This run uses the ASAP7 PDK with modified .lib files. The gates' delay, capacitance and power values were changed, so the results differ from those of the original ASAP7. The other PDK files (.lef, .gds, wire RC) are unchanged.

File: src/rtl/cpu_program_loader.sv
// cpu_program_loader: collects a program from a valid/ready word stream into
// an internal buffer, then replays it gaplessly into the CPU instruction-load
// port while framing the load with CpuReset pulses.
// Optional feature macro: LOADER_CHECKSUM_EN (XOR checksum of accepted words);
// when undefined, Checksum is tied to zero.
module cpu_program_loader #(
  parameter int DEPTH      = 32,
  parameter int ADDR_W     = 5,
  parameter int RST_CYCLES = 2
) (
  input  logic              clk,
  input  logic              Reset,
  input  logic              InValid,
  output logic              InReady,
  input  logic [31:0]       InData,
  input  logic              InLast,
  input  logic              Reload,
  output logic              CpuReset,
  output logic              LoadInstructions,
  output logic [31:0]       Instruction,
  output logic              Running,
  output logic [ADDR_W:0]   WordCount,
  output logic              Overflow,
  output logic [31:0]       Checksum
);
  localparam int CNT_W = (RST_CYCLES > 1) ? $clog2(RST_CYCLES) : 1;
  localparam logic [CNT_W-1:0] CNT_LAST = CNT_W'(RST_CYCLES - 1);
  localparam logic [ADDR_W:0] FULL = (ADDR_W + 1)'(DEPTH);
  localparam logic [ADDR_W:0] FULL_M1 = (ADDR_W + 1)'(DEPTH - 1);

  typedef enum logic [2:0] {COLLECT, PRE_RST, LOAD, POST_RST, RUN} loaderState_t;

  loaderState_t state;
  logic [31:0] progBuf [DEPTH];
  logic [CNT_W-1:0] phaseCnt;
  logic [ADDR_W:0] loadIdx;
  logic xfer;

  // Ready is combinational so it drops the instant Reset goes low.
  assign InReady = (state == COLLECT) && (WordCount < FULL) && Reset;
  assign xfer = InValid && InReady;

  // Program buffer write port; contents need no reset.
  always_ff @(posedge clk) begin
    if (xfer) progBuf[WordCount[ADDR_W-1:0]] <= InData;
  end

  // Sequencer: collection, CPU reset framing and gapless replay.
  always_ff @(posedge clk or negedge Reset) begin
    if (!Reset) begin
      state            <= COLLECT;
      WordCount        <= '0;
      CpuReset         <= 1'b1;
      LoadInstructions <= 1'b0;
      Instruction      <= '0;
      Running          <= 1'b0;
      Overflow         <= 1'b0;
      phaseCnt         <= '0;
      loadIdx          <= '0;
    end else begin
      case (state)
        COLLECT: begin
          CpuReset <= 1'b1;
          if (xfer) begin
            WordCount <= WordCount + 1'b1;
            if (InLast || (WordCount == FULL_M1)) begin
              state    <= PRE_RST;
              phaseCnt <= '0;
            end
            // Filling the last slot without an end marker truncates the program.
            if (!InLast && (WordCount == FULL_M1)) Overflow <= 1'b1;
          end
        end
        PRE_RST: begin
          CpuReset <= 1'b1;
          if (phaseCnt == CNT_LAST) begin
            state   <= LOAD;
            loadIdx <= '0;
          end else begin
            phaseCnt <= phaseCnt + 1'b1;
          end
        end
        LOAD: begin
          CpuReset <= 1'b0;
          if (loadIdx == WordCount) begin
            // One idle cycle after the last word before the flush reset.
            LoadInstructions <= 1'b0;
            Instruction      <= '0;
            state            <= POST_RST;
            phaseCnt         <= '0;
          end else begin
            LoadInstructions <= 1'b1;
            Instruction      <= progBuf[loadIdx[ADDR_W-1:0]];
            loadIdx          <= loadIdx + 1'b1;
          end
        end
        POST_RST: begin
          CpuReset <= 1'b1;
          if (phaseCnt == CNT_LAST) begin
            state <= RUN;
          end else begin
            phaseCnt <= phaseCnt + 1'b1;
          end
        end
        RUN: begin
          if (Reload) begin
            state     <= COLLECT;
            WordCount <= '0;
            Overflow  <= 1'b0;
            CpuReset  <= 1'b1;
            Running   <= 1'b0;
          end else begin
            CpuReset <= 1'b0;
            Running  <= 1'b1;
          end
        end
        default: state <= COLLECT;
      endcase
    end
  end

`ifdef LOADER_CHECKSUM_EN
  logic [31:0] checksumReg;

  // XOR accumulator over accepted words; naturally frozen outside COLLECT.
  always_ff @(posedge clk or negedge Reset) begin
    if (!Reset) begin
      checksumReg <= '0;
    end else if ((state == RUN) && Reload) begin
      checksumReg <= '0;
    end else if (xfer) begin
      checksumReg <= checksumReg ^ InData;
    end
  end

  assign Checksum = checksumReg;
`else
  assign Checksum = '0;
`endif

endmodule

File: config.mk
export PLATFORM = asap7
export DESIGN_NAME = cpu_program_loader
export DESIGN_NICKNAME = d
export VERILOG_FILES = /design/src/rtl/cpu_program_loader.sv
export SDC_FILE = /design/constraint.sdc
export NUM_CORES = 1
export LEC_CHECK = 0
export ABC_CLOCK_PERIOD_IN_PS = 554
export BUFFER_PORTS_ARGS = -buffer_cell BUFx4_ASAP7_75t_R
export CORE_UTILIZATION = 50
export CORNER = TC
export CTS_BUF_LIST = BUFx4_ASAP7_75t_R BUFx8_ASAP7_75t_R BUFx16f_ASAP7_75t_R
export DETAILED_ROUTE_END_ITERATION = 12
export PLACE_DENSITY = 0.68
export SETUP_SLACK_MARGIN = 10.0
export SYNTH_ARGS = -nofsm -noshare
export SYNTH_HDL_FRONTEND = slang
export SYNTH_SLANG_ARGS = --single-unit
export TC_NLDM_LIB_FILES = /design/modified/asap7sc7p5t_AO_RVT_TT_nldm_211120.lib /design/modified/asap7sc7p5t_INVBUF_RVT_TT_nldm_220122.lib /design/modified/asap7sc7p5t_OA_RVT_TT_nldm_211120.lib /design/modified/asap7sc7p5t_SIMPLE_RVT_TT_nldm_211120.lib /design/modified/asap7sc7p5t_SEQ_RVT_TT_nldm_220123.lib
File: constraint.sdc
# times in ps, capacitances in fF
create_clock -name clk -period 554 [get_ports clk]
set_input_delay 0 -clock clk [delete_from_list [all_inputs] [get_ports clk]]
set_output_delay 0 -clock clk [all_outputs]
set_load 5 [all_outputs]
File: asap7_excerpts/config.mk
# Some lines of asap7/config.mk
# A value set with ?= is a default, which the design's own settings replace.
export DONT_USE_CELLS          = *x1p*_ASAP7* *xp*_ASAP7*
export DONT_USE_CELLS          += SDF* ICG*
export IO_PLACER_H             ?= M4
export IO_PLACER_V             ?= M5
export PLACE_DENSITY ?= 0.60
export MIN_ROUTING_LAYER       ?= M2
export MIN_CLK_ROUTING_LAYER   ?= M4
export MAX_ROUTING_LAYER       ?= M7
File: asap7_excerpts/tech.lef
# Some lines of asap7/lef/asap7_tech_1x_201209.lef
LAYER M1
  TYPE ROUTING ;
  DIRECTION VERTICAL ;
  PITCH 0.036 ;
  WIDTH 0.018 ;
END M1
LAYER M2
  TYPE ROUTING ;
  DIRECTION HORIZONTAL ;
  WIDTH 0.018 ;
  PITCH 0.045 0.036 ;
END M2
LAYER M3
  TYPE ROUTING ;
  DIRECTION VERTICAL ;
  PITCH 0.036 ;
  WIDTH 0.018 ;
END M3
LAYER M4
  TYPE ROUTING ;
  DIRECTION HORIZONTAL ;
  PITCH 0.048 ;
  WIDTH 0.024 ;
END M4
LAYER M5
  TYPE ROUTING ;
  DIRECTION VERTICAL ;
  PITCH 0.048 ;
  WIDTH 0.024 ;
END M5
LAYER M6
  TYPE ROUTING ;
  DIRECTION HORIZONTAL ;
  PITCH 0.064 ;
  WIDTH 0.032 ;
END M6
LAYER M7
  TYPE ROUTING ;
  DIRECTION VERTICAL ;
  PITCH 0.064 ;
  WIDTH 0.032 ;
  TYPE ROUTING ;
  DIRECTION VERTICAL ;
END M7
# Some lines of asap7/lef/asap7sc7p5t_28_R_1x_220121a.lef
SITE asap7sc7p5t
  CLASS CORE ;
  SIZE 0.054 BY 0.270 ;
END asap7sc7p5t
File: asap7_excerpts/setRC.tcl
# Some lines of asap7/setRC.tcl
# kohm/um and fF/um, for estimates until the routed wires are extracted.
set_layer_rc -layer M2 -resistance 4.62311E-02 -capacitance 1.84542E-01
set_layer_rc -layer M3 -resistance 3.63251E-02 -capacitance 1.53955E-01
set_layer_rc -layer M4 -resistance 2.03083E-02 -capacitance 1.89434E-01
set_layer_rc -layer M5 -resistance 1.93005E-02 -capacitance 1.71593E-01
set_layer_rc -layer M6 -resistance 1.18619E-02 -capacitance 1.76146E-01
set_layer_rc -layer M7 -resistance 1.25311E-02 -capacitance 1.47030E-01
set_wire_rc -signal -resistance 3.23151E-02 -capacitance 1.73323E-01
set_wire_rc -clock -resistance 5.13971E-02 -capacitance 1.44549E-01
File: asap7_excerpts/modified/cells.lib
/* modified .lib (not the original values) */
/* An excerpt, not the whole library; the values are the modified ones that the flow read. It holds,
   for a selection of cell families, the type with the most total area after synthesis of the first
   run. Some cells of the worst setup path after synthesis of the first run are included. Some of
   that path's arcs have their delay table, with only the index points near the path's slews and
   loads. Of an arc's conditions, only those that set its delay on the path are kept. Further tables
   are examples, with their first few index points only. All files have the units and conditions of
   the first. Everything else is left out. */
/* /design/modified/asap7sc7p5t_AO_RVT_TT_nldm_211120.lib (modified) */
library (asap7sc7p5t_AO_RVT_TT_nldm_211120) {
  delay_model : table_lookup;
  capacitive_load_unit (1,ff);
  leakage_power_unit : "1pW";
  time_unit : "1ps";
  voltage_unit : "1V";
  nom_voltage : 0.7;
  lu_table_template (delay_template_7x7_x1) {
    variable_1 : input_net_transition;
    variable_2 : total_output_net_capacitance;
  }
  power_lut_template (power_template_7x7_x1) {
    variable_1 : input_transition_time;
    variable_2 : total_output_net_capacitance;
  }
  cell (AO21x1_ASAP7_75t_R) {
    area : 0.08748;
    leakage_power () {
      value : 44.8932;
    }
    pin (Y) {
      direction : output;
      function : "(A1 * A2) + (B)";
      internal_power () {
        related_pin : "B";
        when : "(!A1 * !A2)";
        rise_power (power_template_7x7_x1) {
          index_1 ("5, 10");
          index_2 ("0.72, 1.44");
          values ( \
            "0.0636754, 0.0662294", \
            "0.0610546, 0.0634643" \
          );
        }
      }
    }
    pin (A1) {
      direction : input;
      capacitance : 0.522663;
      rise_capacitance : 0.522663;
      fall_capacitance : 0.51463;
    }
    pin (A2) {
      direction : input;
      capacitance : 0.535819;
      rise_capacitance : 0.535819;
      fall_capacitance : 0.535433;
    }
    pin (B) {
      direction : input;
      capacitance : 0.536493;
      rise_capacitance : 0.530639;
      fall_capacitance : 0.536493;
    }
  }
  cell (AO32x1_ASAP7_75t_R) {
    area : 0.11664;
    pin (Y) {
      direction : output;
      function : "(A1 * A2 * A3) + (B1 * B2)";
      timing () {
        related_pin : "B1";
        timing_sense : positive_unate;
        timing_type : combinational;
        when : "(A1 * A2 * !A3 * B2)";
        cell_rise (delay_template_7x7_x1) {
          index_1 ("10, 20, 40");
          index_2 ("0.72, 1.44");
          values ( \
            "45.1354, 52.4564", \
            "50.8617, 58.1196", \
            "61.1923, 68.5945" \
          );
        }
      }
    }
    pin (A1) {
      direction : input;
      capacitance : 0.472255;
      rise_capacitance : 0.4686;
      fall_capacitance : 0.472255;
    }
    pin (A2) {
      direction : input;
      capacitance : 0.39186;
      rise_capacitance : 0.39186;
      fall_capacitance : 0.388391;
    }
    pin (A3) {
      direction : input;
      capacitance : 0.437407;
      rise_capacitance : 0.437407;
      fall_capacitance : 0.433388;
    }
    pin (B1) {
      direction : input;
      capacitance : 0.416468;
      rise_capacitance : 0.416468;
      fall_capacitance : 0.416455;
    }
    pin (B2) {
      direction : input;
      capacitance : 0.377065;
      rise_capacitance : 0.377065;
      fall_capacitance : 0.371746;
    }
  }
}
/* /design/modified/asap7sc7p5t_INVBUF_RVT_TT_nldm_220122.lib (modified) */
library (asap7sc7p5t_INVBUF_RVT_TT_nldm_211120) {
  lu_table_template (delay_template_7x7_x1) {
    variable_1 : input_net_transition;
    variable_2 : total_output_net_capacitance;
  }
  cell (BUFx2_ASAP7_75t_R) {
    area : 0.0729;
    leakage_power () {
      value : 55.9347;
    }
    pin (Y) {
      direction : output;
      function : "A";
    }
    pin (A) {
      direction : input;
      capacitance : 0.641135;
      rise_capacitance : 0.641135;
      fall_capacitance : 0.641076;
    }
  }
  cell (BUFx3_ASAP7_75t_R) {
    area : 0.08748;
    pin (Y) {
      direction : output;
      function : "A";
      timing () {
        related_pin : "A";
        timing_sense : positive_unate;
        timing_type : combinational;
        cell_fall (delay_template_7x7_x1) {
          index_1 ("10, 20, 40, 80");
          index_2 ("2.88, 5.76, 11.52, 23.04");
          values ( \
            "22.006, 26.0263, 33.1659, 46.7522", \
            "25.9329, 29.9309, 36.8894, 50.4631", \
            "32.6966, 36.8272, 43.9934, 57.4391", \
            "42.0591, 46.4306, 53.842, 67.4196" \
          );
        }
      }
    }
    pin (A) {
      direction : input;
      capacitance : 0.755508;
      rise_capacitance : 0.755508;
      fall_capacitance : 0.755479;
    }
  }
  cell (INVx1_ASAP7_75t_R) {
    area : 0.04374;
    leakage_power () {
      value : 35.8112;
    }
    pin (Y) {
      direction : output;
      function : "!A";
      timing () {
        related_pin : "A";
        timing_sense : negative_unate;
        timing_type : combinational;
        cell_fall (delay_template_7x7_x1) {
          index_1 ("20, 40, 80, 160");
          index_2 ("2.88, 5.76, 11.52, 23.04");
          values ( \
            "26.8665, 40.4376, 67.7425, 121.961", \
            "35.8915, 51.1715, 78.3363, 132.465", \
            "48.467, 68.828, 99.3329, 153.531", \
            "64.7736, 93.0433, 134.509, 196.357" \
          );
        }
      }
    }
    pin (A) {
      direction : input;
      capacitance : 0.762511;
      rise_capacitance : 0.762511;
      fall_capacitance : 0.762166;
    }
  }
}
/* /design/modified/asap7sc7p5t_OA_RVT_TT_nldm_211120.lib (modified) */
library (asap7sc7p5t_OA_RVT_TT_nldm_211120) {
  lu_table_template (delay_template_7x7_x1) {
    variable_1 : input_net_transition;
    variable_2 : total_output_net_capacitance;
  }
  cell (OA211x2_ASAP7_75t_R) {
    area : 0.11664;
    leakage_power () {
      value : 125.172;
    }
    pin (Y) {
      direction : output;
      function : "(A1 * B * C) + (A2 * B * C)";
    }
    pin (A1) {
      direction : input;
      capacitance : 0.629639;
      rise_capacitance : 0.623229;
      fall_capacitance : 0.629639;
    }
    pin (A2) {
      direction : input;
      capacitance : 0.666811;
      rise_capacitance : 0.66648;
      fall_capacitance : 0.666811;
    }
    pin (B) {
      direction : input;
      capacitance : 0.508017;
      rise_capacitance : 0.508017;
      fall_capacitance : 0.499938;
    }
    pin (C) {
      direction : input;
      capacitance : 0.521746;
      rise_capacitance : 0.521746;
      fall_capacitance : 0.510654;
    }
  }
  cell (OAI21x1_ASAP7_75t_R) {
    area : 0.11664;
    pin (Y) {
      direction : output;
      function : "(!A1 * !A2) + (!B)";
      timing () {
        related_pin : "B";
        timing_sense : negative_unate;
        timing_type : combinational;
        when : "(!A1 * A2)";
        cell_rise (delay_template_7x7_x1) {
          index_1 ("20, 40");
          index_2 ("0.72, 1.44, 2.88");
          values ( \
            "14.1852, 17.3099, 22.4025", \
            "18.8696, 23.3213, 30.3354" \
          );
        }
      }
    }
    pin (A1) {
      direction : input;
      capacitance : 1.435;
      rise_capacitance : 1.435;
      fall_capacitance : 1.41519;
    }
    pin (A2) {
      direction : input;
      capacitance : 1.22872;
      rise_capacitance : 1.22872;
      fall_capacitance : 1.22862;
    }
    pin (B) {
      direction : input;
      capacitance : 1.61339;
      rise_capacitance : 1.61063;
      fall_capacitance : 1.61339;
    }
  }
}
/* /design/modified/asap7sc7p5t_SIMPLE_RVT_TT_nldm_211120.lib (modified) */
library (asap7sc7p5t_SIMPLE_RVT_TT_nldm_211120) {
  lu_table_template (delay_template_7x7_x1) {
    variable_1 : input_net_transition;
    variable_2 : total_output_net_capacitance;
  }
  power_lut_template (power_template_7x7_x1) {
    variable_1 : input_transition_time;
    variable_2 : total_output_net_capacitance;
  }
  cell (AND2x2_ASAP7_75t_R) {
    area : 0.08748;
    leakage_power () {
      value : 67.4037;
    }
    pin (Y) {
      direction : output;
      function : "(A * B)";
      timing () {
        related_pin : "A";
        timing_sense : positive_unate;
        timing_type : combinational;
        cell_rise (delay_template_7x7_x1) {
          index_1 ("5, 10");
          index_2 ("1.44, 2.88, 5.76");
          values ( \
            "28.2551, 33.4653, 42.5176", \
            "30.0164, 35.2109, 44.298" \
          );
        }
      }
    }
    pin (A) {
      direction : input;
      capacitance : 0.608991;
      rise_capacitance : 0.608991;
      fall_capacitance : 0.59233;
    }
    pin (B) {
      direction : input;
      capacitance : 0.663166;
      rise_capacitance : 0.662791;
      fall_capacitance : 0.663166;
    }
  }
  cell (NAND2x1_ASAP7_75t_R) {
    area : 0.08748;
    leakage_power () {
      value : 33.7571;
    }
    pin (Y) {
      direction : output;
      function : "(!A) + (!B)";
      timing () {
        related_pin : "A";
        timing_sense : negative_unate;
        timing_type : combinational;
        cell_rise (delay_template_7x7_x1) {
          index_1 ("5, 10");
          index_2 ("0.72, 1.44");
          values ( \
            "14.1129, 18.1442", \
            "16.4458, 20.6094" \
          );
        }
      }
    }
    pin (A) {
      direction : input;
      capacitance : 1.29714;
      rise_capacitance : 1.29714;
      fall_capacitance : 1.2497;
    }
    pin (B) {
      direction : input;
      capacitance : 1.29733;
      rise_capacitance : 1.29538;
      fall_capacitance : 1.29733;
    }
  }
  cell (NOR2x1_ASAP7_75t_R) {
    area : 0.08748;
    leakage_power () {
      value : 64.8296;
    }
    pin (Y) {
      direction : output;
      function : "(!A * !B)";
      timing () {
        related_pin : "A";
        timing_sense : negative_unate;
        timing_type : combinational;
        cell_rise (delay_template_7x7_x1) {
          index_1 ("5, 10, 20");
          index_2 ("0.72, 1.44");
          values ( \
            "11.965, 15.582", \
            "13.9035, 17.549", \
            "16.9811, 21.0377" \
          );
        }
      }
      internal_power () {
        related_pin : "B";
        rise_power (power_template_7x7_x1) {
          index_1 ("5, 10");
          index_2 ("0.72, 1.44, 2.88");
          values ( \
            "0.120883, 0.123252, 0.124954", \
            "0.117051, 0.120696, 0.121707" \
          );
        }
      }
    }
    pin (A) {
      direction : input;
      capacitance : 0.951292;
      rise_capacitance : 0.915556;
      fall_capacitance : 0.951292;
    }
    pin (B) {
      direction : input;
      capacitance : 0.966321;
      rise_capacitance : 0.966321;
      fall_capacitance : 0.963974;
    }
  }
  cell (OR3x1_ASAP7_75t_R) {
    area : 0.08748;
    leakage_power () {
      value : 36.551;
    }
    pin (Y) {
      direction : output;
      function : "(A) + (B) + (C)";
    }
    pin (A) {
      direction : input;
      capacitance : 0.757132;
      rise_capacitance : 0.757132;
      fall_capacitance : 0.754447;
    }
    pin (B) {
      direction : input;
      capacitance : 0.707919;
      rise_capacitance : 0.693431;
      fall_capacitance : 0.707919;
    }
    pin (C) {
      direction : input;
      capacitance : 0.708285;
      rise_capacitance : 0.692445;
      fall_capacitance : 0.708285;
    }
  }
  cell (OR4x1_ASAP7_75t_R) {
    area : 0.10206;
    pin (Y) {
      direction : output;
      function : "(A) + (B) + (C) + (D)";
      timing () {
        related_pin : "D";
        timing_sense : positive_unate;
        timing_type : combinational;
        cell_fall (delay_template_7x7_x1) {
          index_1 ("20, 40");
          index_2 ("1.44, 2.88, 5.76");
          values ( \
            "73.2952, 84.3785, 102.935", \
            "79.0077, 90.0349, 108.585" \
          );
        }
      }
    }
    pin (A) {
      direction : input;
      capacitance : 0.763104;
      rise_capacitance : 0.763104;
      fall_capacitance : 0.758397;
    }
    pin (B) {
      direction : input;
      capacitance : 0.706374;
      rise_capacitance : 0.692575;
      fall_capacitance : 0.706374;
    }
    pin (C) {
      direction : input;
      capacitance : 0.701155;
      rise_capacitance : 0.687397;
      fall_capacitance : 0.701155;
    }
    pin (D) {
      direction : input;
      capacitance : 0.726057;
      rise_capacitance : 0.710134;
      fall_capacitance : 0.726057;
    }
  }
  cell (TIEHIx1_ASAP7_75t_R) {
    area : 0.04374;
    leakage_power () {
      value : 0.569941;
    }
    pin (H) {
      direction : output;
      function : "1";
    }
  }
  cell (XOR2x2_ASAP7_75t_R) {
    area : 0.16038;
    leakage_power () {
      value : 119.647;
    }
    pin (Y) {
      direction : output;
      function : "(A * !B) + (!A * B)";
      timing () {
        related_pin : "A";
        timing_sense : positive_unate;
        timing_type : combinational;
        when : "!B";
        cell_rise (delay_template_7x7_x1) {
          index_1 ("5, 10, 20");
          index_2 ("1.44, 2.88, 5.76");
          values ( \
            "30.6844, 35.8884, 44.8071", \
            "32.2913, 37.4917, 46.4103", \
            "35.2708, 40.4469, 49.3344" \
          );
        }
      }
    }
    pin (A) {
      direction : input;
      capacitance : 0.874795;
      rise_capacitance : 0.79719;
      fall_capacitance : 0.874795;
    }
    pin (B) {
      direction : input;
      capacitance : 0.923429;
      rise_capacitance : 0.923429;
      fall_capacitance : 0.91612;
    }
  }
}
/* /design/modified/asap7sc7p5t_SEQ_RVT_TT_nldm_220123.lib (modified) */
library (asap7sc7p5t_SEQ_RVT_TT_nldm_220123) {
  lu_table_template (delay_template_7x7) {
    variable_1 : input_net_transition;
    variable_2 : total_output_net_capacitance;
  }
  power_lut_template (passive_power_template_7x1) {
    variable_1 : input_transition_time;
  }
  cell (DFFASRHQNx1_ASAP7_75t_R) {
    area : 0.37908;
    pin (QN) {
      direction : output;
      function : "IQN";
      timing () {
        related_pin : "CLK";
        timing_sense : non_unate;
        timing_type : rising_edge;
        cell_rise (delay_template_7x7) {
          index_1 ("5, 10");
          index_2 ("2.88, 5.76");
          values ( \
            "82.552, 100.468", \
            "84.7476, 102.665" \
          );
        }
      }
    }
    pin (CLK) {
      direction : input;
      capacitance : 0.407351;
      rise_capacitance : 0.407351;
      fall_capacitance : 0.405764;
    }
    pin (D) {
      direction : input;
      capacitance : 0.494278;
      rise_capacitance : 0.494278;
      fall_capacitance : 0.491704;
    }
    pin (RESETN) {
      direction : input;
      capacitance : 0.651015;
      rise_capacitance : 0.651015;
      fall_capacitance : 0.648845;
    }
    pin (SETN) {
      direction : input;
      capacitance : 0.949916;
      rise_capacitance : 0.947971;
      fall_capacitance : 0.949916;
    }
    ff (IQN,IQNN) {
      clear : "!SETN";
      clocked_on : "CLK";
      next_state : "!D";
      preset : "!RESETN";
    }
  }
  cell (DFFHQNx1_ASAP7_75t_R) {
    area : 0.2916;
    leakage_power () {
      value : 105.679;
    }
    pin (QN) {
      direction : output;
      function : "IQN";
    }
    pin (CLK) {
      direction : input;
      capacitance : 0.417768;
      rise_capacitance : 0.417531;
      fall_capacitance : 0.417768;
      internal_power () {
        when : "(!D * !QN)";
        fall_power (passive_power_template_7x1) {
          index_1 ("5, 10, 20");
          values ( \
            "0.413163, 0.410692, 0.406444" \
          );
        }
      }
    }
    pin (D) {
      direction : input;
      capacitance : 0.491763;
      rise_capacitance : 0.491763;
      fall_capacitance : 0.489021;
    }
    ff (IQN,IQNN) {
      clocked_on : "CLK";
      next_state : "!D";
    }
  }
}
# results with the modified .lib
# The excerpt's cells in the synthesized netlist of the first run
# synth_cell_usage
cell_type	n	total_area_um2
DFFHQNx1	1024	298.598
AO21x1	1002	87.655
NOR2x1	712	62.286
NAND2x1	588	51.438
OA211x2	356	41.524
BUFx2	561	40.897
DFFASRHQNx1	52	19.712
INVx1	396	17.321
AND2x2	153	13.384
OR3x1	107	9.360
OAI21x1	35	4.082
OR4x1	22	2.245
AO32x1	19	2.216
BUFx3	6	0.525
XOR2x2	3	0.481
TIEHIx1	1	0.044
other types (22)	608	67.476
total	5645	719.246

# Cell delays on the worst setup path before layout of the first run
# OpenSTA, ideal clock, no wires.
# synth_launch
path_type	register to register
launch_clk_at_ps	0.0
# synth_arcs
cell_type	pins	edges	input_slew_ps	fanout	load_fF	arc_delay_ps
DFFASRHQNx1	CLK to QN	rise to rise	0.0	7	5.03	93.7
INVx1	A to Y	rise to fall	72.6	5	7.65	75.4
AO221x1	A1 to Y	fall to fall	93.3	1	0.73	78.5
OR4x1	D to Y	fall to fall	25.0	5	3.74	91.3
AO32x1	B1 to Y	fall to fall	57.5	1	0.76	80.5
BUFx3	A to Y	fall to fall	23.8	6	6.96	32.7
OAI21x1	B to Y	fall to rise	21.7	1	0.42	13.2
AO32x1	B1 to Y	rise to rise	22.9	1	0.64	51.5
BUFx2	A to Y	rise to rise	25.7	1	0.49	23.1
# synth_path_end
arrival_time_ps	539.9
required_ps	530.3
slack_ps	-9.6

# results with the modified .lib
==> metrics.txt, run 1 <==
Yosys warnings=1; sequential share of the synthesized area=44.3%; IO Pins=112; PwrDens=roughly 6700 nW/um2; CTS tree=done; Final TNS setup=-0.166 ps; drt pass-1 iters=5; Sink Count=1076; Layout Nets=5719; worst-case clock buffer depth=3; RSZ-0062 raised after global routing=true; post-synthesis cell area=719 um2; most frequent cells in the layout=1024 x DFFHQNx1, 1002 x AO21x1, 711 x NOR2x1; # setup viols final=1; reg2reg setup slack=-0.2 ps; Avg Cell Area, Syn=around 0.13 um2; normalized max-slew margin=33.4%; Setup Skew=19.9 ps; Std-Cell Rows=140; slowest cell on the critical path=DFFASRHQNx1; Worst Path Max Fanout=37; Die ar.=1590 um2; Pins Over Slew Limit=0; initial DRC count=1288; Worst R2R Start=loadIdx[2]$_DFFE_PN0P_; worst-path cell chain=BUFx3, BUFx6f, NOR2x1, OA211x2, OR4x1, OA21x2, AO221x1; r2r endpoint=Instruction[5]$_DFFE_PN0P_; DP Wirelength=11600 um; cell accounting for the most synthesized area=DFFHQNx1; Layout area overhead=5.99%; worst-margin pin slew=roughly 210 ps; vias in the first global route=43001; register area=318 um2; Starting Density=50.3%; GRT Overall Usage=approximately 14%; WHS Endpoint=progBuf[23][11]$_DFFE_PP_; leakage=390 nW; # DRC=0; Num CTS Buffers=49; Yosys cell types=38; # H-tree levels=2; DRT antenna net count=0; fillers=7289; post-layout util=53.3%; final hold viol count=0; post-synth top area share=~42%; fraction of layout cells with a size suffix above 1=between 20% and 30%; Core ar.=between 1000 and 1500 um2; max-capacitance violation count=0; GRT overflow=0; Worst Setup End Kind=flop; largest net degree at the start of global routing=65; worst-skew pair later-pin latency=128 ps; wire per inst=3.15 um; WL final=around 19000 um; max frequency=1800 MHz; Post-Syn Instances=5645; FF+latch count, synth=1076; crit start category=flop; Crit path largest cell delay=95 ps; setup ws final=-0.166 ps; placer congestion estimate=0.595; min-delay worst type=input pin to flop; status=complete, but fails checks; Period minus WS final=554 ps; Root Driver=BUFx8; commonest non-fill, non-tap cell in the layout=DFFHQNx1; I/O Buffers=79; Hold Startpoint=InData[11]; Worst Setup Path Type=flop to flop; pre-CTS setup slack=11.9 ps; reg2reg path depth=7; first-pass GRT wire length=26900 um; Die Ht=39.9 um; CP required=667 ps; Vias/cell=roughly 8.5; fin crit share=100%; multi-input logic area=342 um2; chip width=between 30 and 40 um; diodes inserted=0; DR vias=51726; post-route total power=5.11 mW; failing checks=negative setup slack; Worst Hold Depth=6; synth top area cells=DFFHQNx1 42%, AO21x1 12%, NOR2x1 8.7%; arrival time of the worst setup path=roughly 670 ps; Peak VDD IR=3580 uV; clock-pin slew on the worst setup and hold paths=23 ps
[synthesized netlist by cell type]
| master | instances |
|---|---|
| OA21x2 | 314 |
| AOI22x1 | 23 |
| BUFx3 | 6 |
| AO33x2 | 11 |
| AO21x1 | 1002 |
| DFFASRHQNx1 | 52 |
| AO222x2 | 13 |
| OA211x2 | 356 |
| OR3x1 | 107 |
| TIELOx1 | 1 |
| DFFHQNx1 | 1024 |
| AO221x1 | 31 |
| OR2x2 | 33 |
| OR5x1 | 5 |
| OR4x2 | 2 |
| NAND2x1 | 588 |
| AO22x1 | 5 |
| AOI21x1 | 12 |
| NAND2x2 | 1 |
| AND3x1 | 111 |
| INVx2 | 2 |
| BUFx8 | 1 |
| AND5x2 | 1 |
| BUFx6f | 3 |
| OA33x2 | 12 |
| XOR2x2 | 3 |
| AO32x1 | 19 |
| NOR3x1 | 2 |
| BUFx2 | 561 |
| TIEHIx1 | 1 |
| XNOR2x2 | 2 |
| NOR2x1 | 712 |
| AND4x2 | 1 |
| INVx1 | 396 |
| AND2x2 | 153 |
| OAI21x1 | 35 |
| OR4x1 | 22 |
| AOI221x1 | 22 |
[logic make-up (layout without fill, tap and decap cells)]
logic type	count (synthesis)	in the layout	share of synthesized area [%]
compound gates	1855	1855	26.1
xor+xnor	5	5	0.111
buf+inv	969	962	8.27
flops	1076	1076	44.3
other cells	2	84	0.0122
simple gates	1738	1738	21.3
[cell type report]
| cell class | instances | share of cell area [%] |
|---|---|---|
| inverter | 398 | 2.33 |
| clock inverter | 24 | 0.243 |
| clock buffer | 65 | 2.28 |
| timing repair buffer | 475 | 6.73 |
| tap | 351 | 1.34 |
| sequential | 1076 | 41.8 |
| multi-input combinational | 3598 | 44.8 |
| tie | 84 | 0.482 |
[per-layer routing]
metal	global-route usage [%]	vias up	routed length [um]
M1	-	18769	-
M6	0	0	5
M5	1.87	4	341
M4	2.69	278	2560
M7	0	-	0
M3	27.3	3641	9090
M2	34.4	29034	7100
[critical path: cells and delay by family (launching register included)]
family | cells | cell delay, ps
flops | 1 | 95
compound gates | 3 | 193
buf+inv | 2 | 61
simple gates | 2 | 148
[metrics by stage]
stage | hold WS [ps] | cell area [um2] | instances
floorplan | -33.9 | 723 | 5727
global placement | 55.4 | 728 | 5837
detailed placement | 55.9 | 728 | 5837
CTS | 0.285 | 755 | 6034
global route | 3.22 | 762 | 6071
finish | 1.31 | 762 | 6071
[what timing repair did]
item	CTS	global route
hold buffers	108	0
setup buffers	0	25
endpoints found under the setup margin	7	33
cloned	0	12
pin swaps	3	49
hold endpoints to repair	1087	0
[registers in the layout, indices dropped and copies added (netlist names)]
name              cells
WordCount             6
progBuf            1024
phaseCnt              1
Overflow              1
CpuReset              1
loadIdx               6
Running               1
state                 3
LoadInstructions      1
Instruction          32
[worst max-delay path by stage]
stage / startpoint / endpoint / slack [ps] / depth (start not counted)
2_1_floorplan: WordCount[0]$_DFFE_PN0P_ / loadIdx[3]$_DFFE_PN0P_ / 14 / 8
3_3_place_gp: loadIdx[0]$_DFFE_PN0P_ / Instruction[31]$_DFFE_PN0P_ / 13 / 9
3_5_place_dp: loadIdx[0]$_DFFE_PN0P_ / Instruction[18]$_DFFE_PN0P_ / 12 / 9
4_1_cts: loadIdx[2]$_DFFE_PN0P_ / Instruction[2]$_DFFE_PN0P_ / 6 / 8
5_1_grt: loadIdx[0]$_DFFE_PN0P_ / loadIdx[5]$_DFFE_PN0P_ / -7 / 9
6_report: loadIdx[2]$_DFFE_PN0P_ / Instruction[5]$_DFFE_PN0P_ / -0.2 / 7
[where the power goes]
part	internal [mW]	switching, mW	total (mW)	leakage, nW
Combinational	0.714	1.45	2.17	274
Clock	0.361	0.763	1.12	12.2
Sequential	1.76	0.0622	1.82	104
(Power assumes the default switching activity.)
==> run 2, diff against run 1 <==
Settings changed: CELL_PAD_IN_SITES_DETAIL_PLACEMENT set to 1, CELL_PAD_IN_SITES_GLOBAL_PLACEMENT set to 1, CORE_ASPECT_RATIO set to 0.5, PLACE_DENSITY 0.68 to unset, PLACE_DENSITY_LB_ADDON set to 0.1.
# results with the modified .lib
==> run 2 against run 1 <==
Compared with the run above:
- the run now ends clean
- setup slack better by 6.8 ps
- register-to-register slack better by 7 ps
- utilization down 0.35 points
- worst hold slack better by 13 ps
- fmax up 1.2%
- cell area down 0.58%
- first-iteration DRC count down 14%
- final cell count down 0.84%
- wire length up 6.5%
- clock skew down 5.2 ps
- highest routed layer is now M5
==> metrics.txt, run 2 (same netlist as run 1, synthesis figures left out) <==
status=finished, final reports clean; RSZ-0062 raised after global routing=true; Pins Over Slew Limit=0 (unchanged); reg2reg setup slack=7 ps (+7 ps); Worst path depth=8 (+1); Vias/cell=8.69 (+2.0%); Gate power share=42.2% (-0.2 points); fin crit share=98.8% (-1.2 points); CP required=646 ps (-21 ps); CTS tree=done; largest net degree at the start of global routing=78 (+20%); sequential group share of total power=35.9% (+0.3 points); Pint=2.78 mW (-1.8%); final hold viol count=0 (unchanged); Worst Setup Path Type=flop to flop; # H-tree levels=2 (unchanged); drt pass-1 iters=4 (-1); most frequent cells in the layout=1024 x DFFHQNx1, 1002 x AO21x1, 711 x NOR2x1; pre-CTS setup slack=-17.8 ps (-29.6 ps); placer congestion estimate=0.577 (-3.1%); DRT M2 WL=8140 um (+15%); Core ar.=1430 um2 (about the same); clock-pin slew on the worst setup and hold paths=19 ps (-4 ps); Sink Count=1076 (unchanged); GRT Overall Usage=14.8% (+1.2 points); WL final=20300 um (+6.5%); max FFs per register=1024 (unchanged); Sw Ratio=45.0% (+0.46 points); arrival time of the worst setup path=639 ps (-28 ps); first-pass GRT wire length=29200 um (+8.4%); worst-skew pair later-pin latency=105 ps (-23 ps); Worst Path Max Fanout=33 (-11%); IO Pins=112 (unchanged); WP buf/inv=3 (+1); vias in the first global route=46763 (+8.7%); # setup viols final=0 (-1); worst-case clock buffer depth=3 (unchanged); Layout area overhead=5.38%; chip width=55.6 um (+39%); wire per inst=3.38 um (+7.4%); Peak VDD IR=3380 uV (-5.4%); reg2reg path depth=8 (+1); commonest non-fill, non-tap cell in the layout=DFFHQNx1; Layout Nets=5725 (+0.10%); normalized max-slew margin=22.6% (-11 points); Clk pwr share=21.8% (-0.2 points); leakage=388 nW (-0.67%); Num CTS Buffers=44 (-10%); PwrDens=6680 nW/um2 (-0.36%); # DRC=0 (unchanged); Worst Setup End Kind=flop; Period minus WS final=547 ps (-6.75 ps); Net Switching=2.28 mW (about the same); Top delay family on crit path=compound AO/OA/AOI/OAI gates; min-delay worst type=input pin to flop; DRT antenna net count=0 (unchanged); slowest cell on the critical path=OA211x2; crit start category=flop; I/O Buffers=79 (unchanged); crit path to=Instruction[1]$_DFFE_PN0P_; Std-Cell Rows=99 (-29%); Worst R2R Start=loadIdx[0]$_DFFE_PN0P_; diodes inserted=0 (unchanged); max frequency=1830 MHz (+1.2%); Detail Route M3 WL=9710 um (+6.8%); max-capacitance violation count=0 (unchanged); Setup crit start=loadIdx[0]$_DFFE_PN0P_; GRT overflow=0 (unchanged); Die Ht=28.8 um (-28%); Crit path largest cell delay=105 ps (+10 ps); M4 routed WL=2250 um (-12%); Setup Skew=14.7 ps (-5.17 ps); worst-path cell chain=BUFx3, BUFx3, BUFx10, OA211x2, OA21x2, AO21x1, OR4x1, OA211x2; DR vias=52329 (+1.2%); Root Driver=BUFx16f; Hold WS=14.7 ps (+13.3 ps); worst-margin pin slew=248 ps (+34.6 ps); Die ar.=1600 um2 (+0.58%); initial DRC count=1106 (-14%); DP Wirelength=12700 um (+9.2%); fraction of layout cells with a size suffix above 1=25.7% (+0.030 points); Starting Density=50.2% (about the same); r2r endpoint=Instruction[1]$_DFFE_PN0P_; setup ws final=6.59 ps (+6.75 ps)
run 2: area by class of cell:
type / instances / area [um2]
clock buffer: 57 / 16.3
clock inverter: 22 / 1.71
fill: 9481 / 674
inverter: 398 / 17.7
multi-input combinational: 3598 / 342
sequential: 1076 / 318
tap: 299 / 8.72
tie: 84 / 3.67
timing repair buffer: 485 / 49.7
timing repair inverter: 1 / 0.0583
run 2: metal layers:
| layer | vias to the layer above | share of wire [%] | track usage (%) |
|---|---|---|---|
| M7 | - | 0 | 0 |
| M3 | 3132 | 48 | 30.2 |
| M1 | 18776 | - | - |
| M4 | 195 | 11 | 2.68 |
| M5 | 0 | 1.1 | 1.19 |
| M6 | 0 | 0 | 0 |
| M2 | 30226 | 40 | 37.7 |
run 2: power by group through the flow:
stage	clock network (mW)	registers (mW)	logic, mW
after floorplan	0	1.88	1.60
after global placement	0	1.89	2.05
after detailed placement	0	1.89	2.06
after CTS	1.11	1.82	2.09
after global routing	1.17	1.82	2.21
final	1.11	1.82	2.14
run 2: what timing repair did:
action	CTS	global route
endpoints found under the hold margin	1079	0
resized for setup	4	27
pin swaps	4	13
gates cloned	1	2
hold buffers	137	0
setup buffers	6	9
endpoints found under the setup margin	25	265
run 2: per-stage QoR:
| stage | power, mW | area (um2) | util (%) | setup TNS (ps) | instances |
|---|---|---|---|---|---|
| 4_1_cts | 5.02 | 755 | 52.8 | 0 | 6009 |
| 3_5_place_dp | 3.95 | 727 | 50.7 | -52.3 | 5786 |
| 2_1_floorplan | 3.48 | 723 | - | 0 | 5727 |
| 3_3_place_gp | 3.94 | 727 | 50.7 | -39.7 | 5786 |
| 5_1_grt | 5.20 | 758 | 52.9 | 0 | 6020 |
| 6_report | 5.06 | 758 | 52.9 | 0 | 6020 |
run 2: worst min-delay path by stage:
stage	depth (start not counted)	startpoint	to
2_1_floorplan	0	Reset	CpuReset$_DFFE_PN1P_
3_3_place_gp	1	Reset	state[0]$_DFFE_PN0P_
3_5_place_dp	1	Reset	state[0]$_DFFE_PN0P_
4_1_cts	4	InData[29]	progBuf[7][29]$_DFFE_PP_
5_1_grt	4	InData[10]	progBuf[24][10]$_DFFE_PP_
6_report	4	InData[9]	progBuf[24][9]$_DFFE_PP_
run 2: worst register-to-register path: stages, from the launching register on:
cell and delay, ps:
DFFASRHQNx1 87, BUFx3 39, BUFx3 25, BUFx10 29
OA211x2 142, OA21x2 39, AO21x1 55, OR4x1 72
OA211x2 55
==> run 3, diff against run 2 <==
Settings changed: ABC_AREA set to 1.
# results with the modified .lib
==> run 3 against run 2 <==
Compared with the run above:
- the flow now finishes with violations (negative setup slack)
- synthesized area increased by 15%
- final cell count increased by 18%
- clock power about the same
- total power grew 50%
- utilization grew 1.1 points
- clock-buffer cell count down 2
- fmax is 3.8% lower
- sequential share of layout area decreased by 6.1 points
- combinational power up 81%
- clock skew grew 1.7 ps
- synthesized cell count rose by 16%
- critical endpoint is now Instruction[16]$_DFFE_PN0P_
- largest power group unchanged
==> metrics.txt, run 3 <==
Setup crit start=loadIdx[1]$_DFFE_PN0P_; GRT overflow=0 (unchanged); DP Wirelength=16500 um (+30%); layer with the highest usage=M2; diodes inserted=0 (unchanged); # DRC=0 (unchanged); slowest cell on the critical path=OA211x2; synth top area cells=DFFHQNx1 36%, NAND2x1 16%, OAI21x1 16%; DR vias=59758 (+14%); Post-synth ARST share=4.83% (unchanged); Vias/cell=8.44 (-2.9%); drt pass-1 iters=4 (unchanged); Post-Syn Instances=6537 (+16%); r2r endpoint=Instruction[16]$_DFFE_PN0P_; Worst Setup End Kind=flop; worst-skew pair later-pin latency=108 ps (+3 ps); Root Driver=BUFx16f; Std-Cell Rows=106 (+7.1%); WL final=24900 um (+22%); most instantiated cells after synthesis=1537 x NAND2x1, 1099 x OAI21x1, 1024 x DFFHQNx1; Peak VDD IR=4070 uV (+20%); PwrDens=8540 nW/um2 (+28%); status=complete, but fails checks; max-capacitance violation count=0 (unchanged); Pins Over Slew Limit=0 (unchanged); FF+latch count, synth=1076 (unchanged); chip width=59.4 um (+6.8%); most used cell, CP=OAI21x1; wire per inst=3.52 um (+4.2%); CTS tree=done; Crit path largest cell delay=158 ps (+53 ps); Starting Density=50.2% (about the same); register area=318 um2 (unchanged); Final TNS setup=-29.8 ps (-29.8 ps); arrival time of the worst setup path=655 ps (+16 ps); reg2reg setup slack=-15 ps (-22 ps); largest net degree at the start of global routing=71 (-9.0%); cell accounting for the most synthesized area=DFFHQNx1; M2 usage=40.1% (+2.4 points); fraction of layout cells with a size suffix above 1=18.6% (-7.1 points); crit path to=Instruction[16]$_DFFE_PN0P_; GRT Overall Usage=15.9% (+1.1 points); reg2reg path depth=7 (-1); Worst Setup Path Type=flop to flop; Sink Count=1076 (unchanged); final instance area=887 um2 (+17%); DRT antenna net count=0 (unchanged); CP required=640 ps (-6 ps); Yosys warnings=1 (unchanged); post-synthesis cell area=824 um2 (+15%); Core ar.=1640 um2 (+15%); crit start category=flop; Synth Flop Type=DFFHQNx1; post-layout util=54.0% (+1.1 points); Num CTS Buffers=45 (+2.3%); Setup Skew=16.4 ps (+1.69 ps); multi-input logic area=440 um2 (+29%); leakage=480 nW (+24%); I/O Buffers=79 (unchanged); Die ar.=1820 um2 (+14%); min-delay worst type=input pin to flop; setup ws final=-14.9 ps (-21.5 ps); normalized max-slew margin=10.0% (-13 points); IO Pins=112 (unchanged); cell with the most instances after synthesis=NAND2x1; Worst R2R Start=loadIdx[1]$_DFFE_PN0P_; initial DRC count=894 (-19%); worst-case clock buffer depth=3 (unchanged); Avg Cell Area, Syn=0.126 um2 (-1.1%); max frequency=1760 MHz (-3.8%); Die Ht=30.7 um (+6.5%); placer congestion estimate=0.587 (+1.7%); M3 usage=31.0% (+0.84 points); DP Area=840 um2 (+16%); first-pass GRT wire length=34500 um (+18%); Layout Nets=6757 (+18%); final hold viol count=0 (unchanged); M4 Usage GRT=4.67% (+2.0 points); max FFs per register=1024 (unchanged); clock-pin slew on the worst setup and hold paths=22 ps (+2 ps); sequential share of the synthesized area=38.6% (-5.6 points); commonest non-fill, non-tap cell in the layout=NAND2x1; RSZ-0062 raised after global routing=true; failing checks=negative setup slack; # H-tree levels=2 (unchanged); Layout area overhead=7.66%; fin crit share=103% (+3.9 points); worst-path cell chain=BUFx6f, BUFx10, OA211x2, NOR2x1, OAI21x1, OAI21x1, OAI21x1; # setup viols final=4 (+4); post-route total power=7.58 mW (+50%); worst-margin pin slew=288 ps (+40.2 ps); Period minus WS final=569 ps (+21.5 ps); post-synth top area share=36.3% (-5.3 points); most frequent cells in the layout=1474 x NAND2x1, 1099 x OAI21x1, 1024 x DFFHQNx1; vias in the first global route=52839 (+13%); fillers=11171 (+18%); pre-CTS setup slack=-38.4 ps (-20.6 ps); Yosys cell types=35 (-7.9%); Worst Path Max Fanout=70 (+110%)
## run 3: changes by cell type in the layout (fill, tap and decap cells not counted), sizes merged, moves of 132 or more
cell   before   now
OA211     356     4
NOR3        2   148
AO21     1002    60
INV       420   634
NAND2     589  1542
BUF       542   677
AND2      153    21
OAI21      35  1099
## run 3: how the worst min path moves through the flow
| stage | start | to | slack, ps | depth (start not counted) |
|---|---|---|---|---|
| floorplan | Reset | CpuReset$_DFFE_PN1P_ | -34 | 0 |
| global placement | Reset | LoadInstructions$_DFFE_PN0P_ | 33 | 2 |
| detailed placement | Reset | LoadInstructions$_DFFE_PN0P_ | 34 | 2 |
| CTS | InData[0] | progBuf[20][0]$_DFFE_PP_ | -28 | 3 |
| global route | Reset | LoadInstructions$_DFFE_PN0P_ | 5 | 7 |
| finish | InData[20] | progBuf[1][20]$_DFFE_PP_ | 9 | 5 |
## run 3: cells by family after synthesis
group	after synthesis	share of synthesized area [%]
AND/OR/NAND/NOR	2521	28.4
AO/OA/AOI/OAI	1754	24.3
buffers and inverters	1173	8.47
flip-flops	1076	38.6
XOR/XNOR	11	0.214
other	2	0.0106
## run 3: layout make-up
cell class | count | area share [%]
Sequential cell | 1076 | 35.9
Clock inverter | 29 | 0.217
Multi-Input combinational cell | 4286 | 49.6
Inverter | 605 | 3.04
Tie cell | 84 | 0.414
Timing Repair Buffer | 622 | 7.95
Clock buffer | 55 | 1.85
Tap cell | 320 | 1.05
## run 3: critical path: cells and delay by family (launching register included)
| family | cells | cell delay [ps] |
|---|---|---|
| and+or+nand+nor | 1 | 24 |
| AOI/OAI and AO/OA | 4 | 249 |
| buffers and inverters | 2 | 84 |
| DFF | 1 | 89 |
## run 3: layer usage
metal | vias up | wire length (um)
M2 | 34798 | 9820
M5 | 2 | 303
M3 | 3753 | 11500
M6 | 0 | 2
M7 | - | 0
M1 | 20936 | -
M4 | 269 | 3300
## run 3: timing repair
action | CTS | global route
hold buffers | 119 | 3
setup buffers | 6 | 83
setup endpoints to repair | 234 | 393
hold endpoints to repair | 802 | 8
pin swaps | 0 | 27
cloned | 0 | 8
## run 3: metrics by stage
stage               cells  hold slack (ps)
detailed placement   6773             33.8
global route         7077             5.28
CTS                  6982            -27.7
global placement     6773             32.9
finish               7077             9.17
floorplan            6619            -33.9
## run 3: power by group
part           total, mW  internal [mW]  leakage (nW)  switching (mW)
Combinational       3.87          0.998           362            2.87
Sequential          2.56           2.22           106           0.341
Clock               1.14          0.348          11.9           0.797
Total               7.58           3.56           480            4.01
